[src/rtl/sigma_delta_decimator_pkg.sv]
// Shared DSP definitions for the sigma-delta decimator: CIC order, internal
// width rule and the output saturation helper.
package sigma_delta_decimator_pkg;

  localparam int CIC_ORDER = 3;

  function automatic int cic_width(input int log2_osr);
    return CIC_ORDER * log2_osr + 1;
  endfunction

  // Clamp a signed value into the range of a bw-bit two's complement number.
  function automatic logic signed [63:0] sat_to_bw(input logic signed [63:0] v,
                                                   input int bw);
    logic signed [63:0] hi;
    logic signed [63:0] lo;
    hi = (64'sd1 <<< (bw - 1)) - 64'sd1;
    lo = -(64'sd1 <<< (bw - 1));
    if (v > hi) begin
      return hi;
    end else if (v < lo) begin
      return lo;
    end
    return v;
  endfunction

endpackage

[src/rtl/sigma_delta_decimator_integrator.sv]
// Single enabled W-bit wrap-around accumulator; one CIC integrator stage.
module sd_cic_integrator #(
  parameter int W = 19
) (
  input  logic         clk,
  input  logic         rst_n,
  input  logic         en_i,
  input  logic [W-1:0] in_i,
  output logic [W-1:0] acc_o
);

  logic [W-1:0] acc_q;

  always_ff @(posedge clk or negedge rst_n) begin
    if (!rst_n) begin
      acc_q <= '0;
    end else if (en_i) begin
      acc_q <= acc_q + in_i;
    end
  end

  assign acc_o = acc_q;

endmodule

[src/rtl/sigma_delta_decimator.sv]
// Sigma-delta bitstream decimator: 3rd-order CIC, midpoint removal, scaling
// and saturation to signed BW-bit samples with a settling-gated valid strobe.
module sigma_delta_decimator
  import sigma_delta_decimator_pkg::*;
#(
  parameter int BW       = 16,
  parameter int LOG2_OSR = 6
) (
  input  logic                 clk,
  input  logic                 rst_n,
  input  logic                 ena,
  input  logic                 bit_i,
  output logic signed [BW-1:0] sample_o,
  output logic                 valid_o
);

  localparam int W     = cic_width(LOG2_OSR);
  localparam int GAINW = CIC_ORDER * LOG2_OSR;
  localparam int SHIFT = GAINW - BW;
  localparam logic [LOG2_OSR-1:0] CNT_LAST = '1;
  localparam logic signed [W:0] MIDPOINT = (W+1)'(1) << (GAINW - 1);

  if (GAINW < BW || LOG2_OSR > 8 || LOG2_OSR < 1) begin : g_param_check
    $error("sigma_delta_decimator: illegal BW / LOG2_OSR combination");
  end

  logic [W-1:0]          xIn;
  logic [W-1:0]          integ1;
  logic [W-1:0]          integ2;
  logic [W-1:0]          integ3;
  logic [LOG2_OSR-1:0]   cnt_q, cnt_d;
  logic                  decEdge;
  logic [W-1:0]          snap_q, snap_d;
  logic                  decStb_q, decStb_d;
  logic [W-1:0]          comb1_q, comb1_d;
  logic [W-1:0]          comb2_q, comb2_d;
  logic [W-1:0]          comb3_q, comb3_d;
  logic [W-1:0]          y1, y2, y3;
  logic signed [W:0]     centered;
  logic signed [W:0]     shifted;
  logic [1:0]            settle_q, settle_d;
  logic signed [BW-1:0]  sample_q, sample_d;
  logic                  valid_q, valid_d;

  assign xIn = {{(W-1){1'b0}}, bit_i};

  sd_cic_integrator #(.W(W)) u_int1 (
    .clk   (clk),
    .rst_n (rst_n),
    .en_i  (ena),
    .in_i  (xIn),
    .acc_o (integ1)
  );

  sd_cic_integrator #(.W(W)) u_int2 (
    .clk   (clk),
    .rst_n (rst_n),
    .en_i  (ena),
    .in_i  (integ1),
    .acc_o (integ2)
  );

  sd_cic_integrator #(.W(W)) u_int3 (
    .clk   (clk),
    .rst_n (rst_n),
    .en_i  (ena),
    .in_i  (integ2),
    .acc_o (integ3)
  );

  // The snapshot is taken as integ3+integ2, i.e. the value integ3 is about to
  // hold, so the comb sees exactly OSR integrated bits per frame.
  always_comb begin
    cnt_d    = ena ? cnt_q + 1'b1 : cnt_q;
    decEdge  = ena && (cnt_q == CNT_LAST);
    snap_d   = decEdge ? integ3 + integ2 : snap_q;
    decStb_d = decEdge;

    y1       = snap_q - comb1_q;
    y2       = y1 - comb2_q;
    y3       = y2 - comb3_q;
    centered = $signed({1'b0, y3}) - MIDPOINT;
    shifted  = centered >>> SHIFT;

    comb1_d  = comb1_q;
    comb2_d  = comb2_q;
    comb3_d  = comb3_q;
    sample_d = sample_q;
    settle_d = settle_q;
    valid_d  = 1'b0;
    if (decStb_q) begin
      comb1_d  = snap_q;
      comb2_d  = y1;
      comb3_d  = y2;
      sample_d = BW'(sat_to_bw(64'(shifted), BW));
      valid_d  = (settle_q == 2'd3);
      if (settle_q != 2'd3) begin
        settle_d = settle_q + 2'd1;
      end
    end
  end

  always_ff @(posedge clk or negedge rst_n) begin
    if (!rst_n) begin
      cnt_q    <= '0;
      snap_q   <= '0;
      decStb_q <= 1'b0;
      comb1_q  <= '0;
      comb2_q  <= '0;
      comb3_q  <= '0;
      settle_q <= 2'd0;
      sample_q <= '0;
      valid_q  <= 1'b0;
    end else begin
      cnt_q    <= cnt_d;
      snap_q   <= snap_d;
      decStb_q <= decStb_d;
      comb1_q  <= comb1_d;
      comb2_q  <= comb2_d;
      comb3_q  <= comb3_d;
      settle_q <= settle_d;
      sample_q <= sample_d;
      valid_q  <= valid_d;
    end
  end

  assign sample_o = sample_q;
  assign valid_o  = valid_q;

endmodule

[config.mk]
export PLATFORM = ihp-sg13g2
export DESIGN_NAME = sigma_delta_decimator
export DESIGN_NICKNAME = d
export VERILOG_FILES = /design/src/rtl/sigma_delta_decimator_pkg.sv /design/src/rtl/sigma_delta_decimator_integrator.sv /design/src/rtl/sigma_delta_decimator.sv
export SDC_FILE = /design/constraint.sdc
export NUM_CORES = 1
export LEC_CHECK = 0
export ABC_CLOCK_PERIOD_IN_PS = 4500
export BUFFER_PORTS_ARGS = -buffer_cell sg13g2_buf_2
export CELL_PAD_IN_SITES_DETAIL_PLACEMENT = 1
export CELL_PAD_IN_SITES_GLOBAL_PLACEMENT = 2
export CORE_MARGIN = 25
export CORE_UTILIZATION = 42
export CTS_CLUSTER_SIZE = 4
export DETAILED_ROUTE_END_ITERATION = 6
export GPL_TIMING_DRIVEN = 0
export PLACE_DENSITY = 0.81
export SETUP_SLACK_MARGIN = 0.5
export SLEW_MARGIN = 15
export SYNTH_ARGS = -nofsm -noshare
export SYNTH_HDL_FRONTEND = slang
export SYNTH_SLANG_ARGS = --single-unit
[constraint.sdc]
create_clock -name clk -period 4.5 [get_ports clk]
set_input_delay 0.225 -clock clk [delete_from_list [all_inputs] [get_ports clk]]
set_output_delay 0.225 -clock clk [all_outputs]
set_load 0.005 [all_outputs]
Word level (Yosys, flattened, before mapping)
Index checks and enable logic that the tools add are counted.
{"block": "word_totals", "in_bits": 4, "reg_bits": 159, "word_cells": 35, "output_inout_bits": 17}
{"block": "classes", "n_mux": 7, "addsub": 9, "n_eq_ne": 3, "n_lt_le_gt_ge": 2, "n_reduce_logical": 2}
{"op": "subtractor 19 bit", "count": 3}
{"op": "two-way mux 16 bit", "count": 3}
{"op": "adder 19 bit", "count": 2}
{"op": "subtractor 19 x 18 -> 20 bit, second input constant", "count": 1}
{"op": "adder 19 x 1 -> 19 bit", "count": 1}
{"op": "greater-than comparator 18 x 16 -> 1 bit, second input constant", "count": 1}
{"op": "less-than comparator 18 x 16 -> 1 bit, second input constant", "count": 1}
{"op": "adder 6 x 1 -> 6 bit, second input constant", "count": 1}
{"op": "equality test 6 bit, second input constant", "count": 1}
{"op": "two-way mux 1 bit", "count": 4}
{"op": "adder 2 x 1 -> 2 bit, second input constant", "count": 1}
{"op": "equality test 2 bit, second input constant", "count": 1}
{"op": "!= test 2 bit, second input constant", "count": 1}
{"op": "AND reduction 2 bit", "count": 1}
{"op": "logical AND 1 bit", "count": 1}

Logic depth before layout (Yosys ltp)
{"block": "depth", "word_depth": 9, "ltp_mapped": 29, "depth_no_buf": 20}

Cells and area by module
A second synthesis with hierarchy kept.
{"block": "hier_totals", "cells_unflattened": 1697, "hier_area_um2": 22821.9}
{"mod": "sigma_delta_decimator", "cells_per_inst": 1019, "instances": 1, "area_each_um2": 13977.1, "seq_area_each_um2": 4996.9}
{"mod": "sd_cic_integrator", "cells_per_inst": 226, "instances": 3, "area_each_um2": 2948.2, "seq_area_each_um2": 930.8}

Worst setup path after synthesis
Ideal clock, no wire load.
{"block": "synth_timing", "path_kind": "reg2reg", "start": "register snap_q[3]", "end": "register sample_q[5] (netlist: sample_o[5])", "path_slack_ns": 0.924, "path_stages_with_launch": 27, "t_arrival_ns": 3.445, "path_cell_list": "dfrbpq_1 buf_8 nor2b_2 nor3_2 buf_4 a221oi_1 buf_4 buf_16 a221oi_1 or4_1 o21ai_1 a221oi_1 a21o_1 or4_1 nand4_1 nand4_1 o21ai_1 nand2_1 xnor2_1 and2_1 o21ai_1 and4_1 buf_1 a22oi_1 nor4_2 buf_8 a22oi_1"}
{"block": "synth_between", "elab_chain_cells": 9}
{"element": "from (decl)", "line": "sigma_delta_decimator.sv:33", "text": "logic [W-1:0] snap_q, snap_d;"}
{"element": "from (signal assigned)", "line": "sigma_delta_decimator.sv:116", "text": "snap_q <= snap_d;"}
{"element": "subtractor 19 bit (*)", "line": "sigma_delta_decimator.sv:79", "text": "y1 = snap_q - comb1_q;"}
{"element": "subtractor 19 bit (*)", "line": "sigma_delta_decimator.sv:80", "text": "y2 = y1 - comb2_q;"}
{"element": "subtractor 19 bit (*)", "line": "sigma_delta_decimator.sv:81", "text": "y3 = y2 - comb3_q;"}
{"element": "subtractor 19 x 18 -> 20 bit (*)", "line": "sigma_delta_decimator.sv:82", "text": "centered = $signed({1'b0, y3}) - MIDPOINT;"}
{"element": "less-than comparator 18 x 16 -> 1 bit", "line": "sigma_delta_decimator_pkg.sv:20", "text": "end else if (v < lo) begin"}
{"element": "two-way mux 1 bit", "line": "sigma_delta_decimator_pkg.sv:20"}
{"element": "two-way mux 1 bit", "line": "sigma_delta_decimator_pkg.sv:18", "text": "if (v > hi) begin"}
{"element": "two-way mux 1 bit", "line": "sigma_delta_decimator.sv:91", "text": "if (decStb_q) begin"}
{"element": "two-way mux 16 bit (*)", "line": "sigma_delta_decimator_pkg.sv:23", "text": "return v;"}
{"element": "to (signal assigned)", "line": "sigma_delta_decimator.sv:122", "text": "sample_q <= sample_d;"}
{"element": "to (decl)", "line": "sigma_delta_decimator.sv:42", "text": "logic signed [BW-1:0] sample_q, sample_d;"}
Mark *: on every way between the ends. The rest lies on a longest branch, timed or not. The select of a mux whose other input is x is not followed.
A chain may end at the register's enable or synchronous reset.

Worst setup path after layout
{"block": "layout_timing", "start": "register snap_q[2]", "end": "register comb3_q[2]"}
{"block": "layout_between", "elab_chain_cells": 2}
{"element": "subtractor 19 bit", "line": "sigma_delta_decimator.sv:79"}
{"element": "subtractor 19 bit", "line": "sigma_delta_decimator.sv:80"}
{"element": "to (signal assigned)", "line": "sigma_delta_decimator.sv:120", "text": "comb3_q <= comb3_d;"}
{"element": "to (decl)", "line": "sigma_delta_decimator.sv:37", "text": "logic [W-1:0] comb3_q, comb3_d;"}
Every way passes these cells.

==> impl_metrics.tcl <==
set metrics [dict create \
    leakage_uw 1.43 \
    final.period_utilization 1.00 \
    area_delta_synth_final_pct 18.3 \
    drtIter0Drc 634 \
    critPathCaptureType "flop" \
    setup-tns-final_ns -0.0121 \
    core_area_mm2 0.0472 \
    top_layer_used "Metal5" \
    cts.sinks 159 \
    synth_area_per_cell_um2 14.6 \
    wl_metal2_um 25000 \
    critPathLaunch "snap_q[2]" \
    clock-skew-final_ns 0.0117 \
    critPathMaxFanout 5 \
    holdWs_ns 0.191 \
    hold_viol_final 0 \
    grt_antenna_before_repair 0 \
    cts_tree "done" \
    dr.pass1.iters 5 \
    fp-row-count 57 \
    clkTransAtPathRegs_ns 0.03 \
    dr_wl_metal4_um 1660 \
    worst_slack_ns -0.0121 \
    die-width_um 270 \
    cpPeakStageDelay_ns 0.20 \
    tap_cells 0 \
    critPathKind "reg -> reg" \
    synth_ff_type "dfrbpq_1" \
    grt_pass1_wl_um 67200 \
    drive_above_1_share 0.101 \
    cp.required_ns 4.74 \
    ys_seq_area_frac 0.385 \
    clk_path_buf_depth 3 \
    initial_core_util 0.429 \
    yosysWarnings 1 \
    status "complete, but fails checks" \
    cp.buffers_inverters 43 \
    critPathLaunchType "flop" \
    max-slew-margin-rel 0.852 \
    wl_per_cell_um 26.0 \
    worst_pin_slew_ns 0.372 \
    portBuffers 19 \
    min_from "ena" \
    post-route-min-period_ns 4.51 \
    grt_use_total 0.0763 \
    grt_max_degree 17 \
    htreeDepth 5 \
    ys_types 37 \
    overflow 0 \
    drc_errors 0 \
    grt_pass1_vias 10400 \
    reg2reg_from "snap_q[2]" \
    worstPathArrival_ns 4.76 \
    p_per_area_mw_per_mm2 318 \
    final-setup-viol-count 1 \
    fmax_ghz 0.222 \
    dp_hpwl_um 30700 \
    rsz0062_at_grt "yes" \
    synth_nets 1391 \
    ys_ff_latch 159 \
    fillCellCount 3276 \
    synthCells 1387 \
    layout.nets 1684 \
    viasPerCell 6.17 \
    num_antenna_cells 0 \
    drt_wl_total_um 43700 \
    die_area_mm2 0.0727 \
    num_vias 10400 \
    violations "fanout limit, setup timing" \
    crit_family "buffers and inverters" \
    antenna_left 0 \
    ir_worst_vdd_mv 11.5 \
    insertion_delay_ns 0.38 \
    root_buffer "buf_8" \
    die_h_um 270 \
    cpMaxStageDelayCell "dfrbpq_1" \
    maxCapViolations 0 \
    gp_congestion 0.487 \
    drv_fanout 1 \
    worstHoldPathType "in -> reg" \
    io_pins 21 \
    netlist_area_mm2 0.0202 \
    crit_top_cell "buf_1" \
    wl_metal3_um 17000 \
    cts_made_buffers 49 \
    finalMaxSlewViolations 0 \
]
[layer usage]
| metal | GRT usage | up-vias |
|---|---|---|
| Metal5 | 0 | - |
| Metal4 | 0.00148 | 8 |
| Metal3 | 0.111 | 195 |
| Metal2 | 0.202 | 4732 |
| Metal1 | - | 5425 |
[flip-flops by register name, summed over array words and instances (netlist names)]
| name | count |
|---|---|
| comb1_q | 19 |
| comb2_q | 19 |
| comb3_q | 19 |
| snap_q | 19 |
| u_int1.acc_o | 19 |
| u_int2.acc_o | 19 |
| u_int3.acc_o | 19 |
| sample_o | 16 |
| cnt_q | 6 |
| settle_q | 2 |
| decStb_q | 1 |
| valid_o | 1 |
[final timing paths]
kind,slack (ns),depth (start not counted),to
max in group asynchronous,3.26,5,comb3_q[5]
max reg2reg,-0.01,49,comb3_q[2]
min reg2reg,0.28,1,u_int1.acc_o[8]
min,0.19,4,u_int3.acc_o[3]
min in group asynchronous,0.47,3,comb1_q[5]
max,-0.01,49,comb3_q[2]
[where the power goes]
| part | internal [uW] | switching [uW] |
|---|---|---|
| logic | 1750 | 1810 |
| registers | 2370 | 140 |
| clock network | 1050 | 501 |
| total | 5170 | 2450 |
[cell usage after synthesis, drive strengths merged (19+ instances only)]
cell,number,share of area
inv,80,0.022
nand2b,40,0.018
and2,34,0.015
or2,24,0.011
nand2,147,0.053
o21ai,118,0.053
nor2b,19,0.0094
xnor2,144,0.10
nor3,35,0.016
a22oi,34,0.018
buf,105,0.050
xor2,45,0.032
a21o,20,0.013
mux2,25,0.022
nand3,43,0.019
a21oi,72,0.034
nand4,29,0.016
a221oi,40,0.029
nor2,106,0.038
dfrbpq,159,0.38
[cell type report]
class | instances | area, um^2 | area share
plain buffers | 105 | 1090 | 0.0454
clock buffers | 49 | 1500 | 0.0628
clock inverters | 1 | 5.44 | 0.000227
inverters | 80 | 439 | 0.0183
multi-input cells | 1043 | 11100 | 0.462
flip-flops and latches | 159 | 7790 | 0.325
repair buffers | 242 | 2070 | 0.0863
[metrics by stage]
step	cell area (um^2)	std cells	worst slack (ns)	power (uW)	utilization
floorplan	20200	1387	0.924	4730	-
global placement	20400	1406	0.0143	5220	0.433
detailed placement	21000	1482	-0.495	5350	0.445
CTS	23200	1595	0.513	7180	0.491
global route	24000	1679	-0.286	8110	0.508
finish	24000	1679	-0.0121	7630	0.508
[cells in the final DEF, fill, tap and decap left out, drive strengths merged]
cell type and instances:
a21o 20, dfrbpq 159, and2 34, nor3 35, nand3 43, xor2 45, buf 395, dlygate4sd3 1
nand2 147, mux2 25, or2 24, o21ai 118, a221oi 40, and4 7, inv 81, or4 4
and3 15, or3 15, nand2b 40, a21oi 72, nor4 12, nand4 29, nor2b 19, nand3b 15
nor2 106, xnor2 144, a22oi 34
[repair_timing]
item,4_1_cts,5_1_grt
endpoints found under the hold margin,1,0
pin swaps,39,57
setup buffers,62,84
gates resized for setup,32,30
setup endpoints to repair,16,16
hold buffers,1,0
[kinds of logic (layout without fill, tap and decap cells)]
| family | after synthesis | count (layout) | synth area share |
|---|---|---|---|
| AOI/OAI and AO/OA | 284 | 284 | 0.146 |
| DFF | 159 | 159 | 0.385 |
| xor gates and xnor gates | 189 | 189 | 0.135 |
| muxes | 25 | 25 | 0.0224 |
| and+or+nand+nor | 545 | 545 | 0.240 |
| buffers and inverters | 185 | 477 | 0.0717 |
[worst reg2reg max path: cells and delay by family, from the launching register on]
kind / cells / stage delay, ns
xor gates and xnor gates: 3 / 0.45
and+or+nand+nor: 2 / 0.23
DFF: 1 / 0.20
AOI/OAI and AO/OA: 1 / 0.06
buffers and inverters: 43 / 3.45
(Power assumes the default switching activity.)
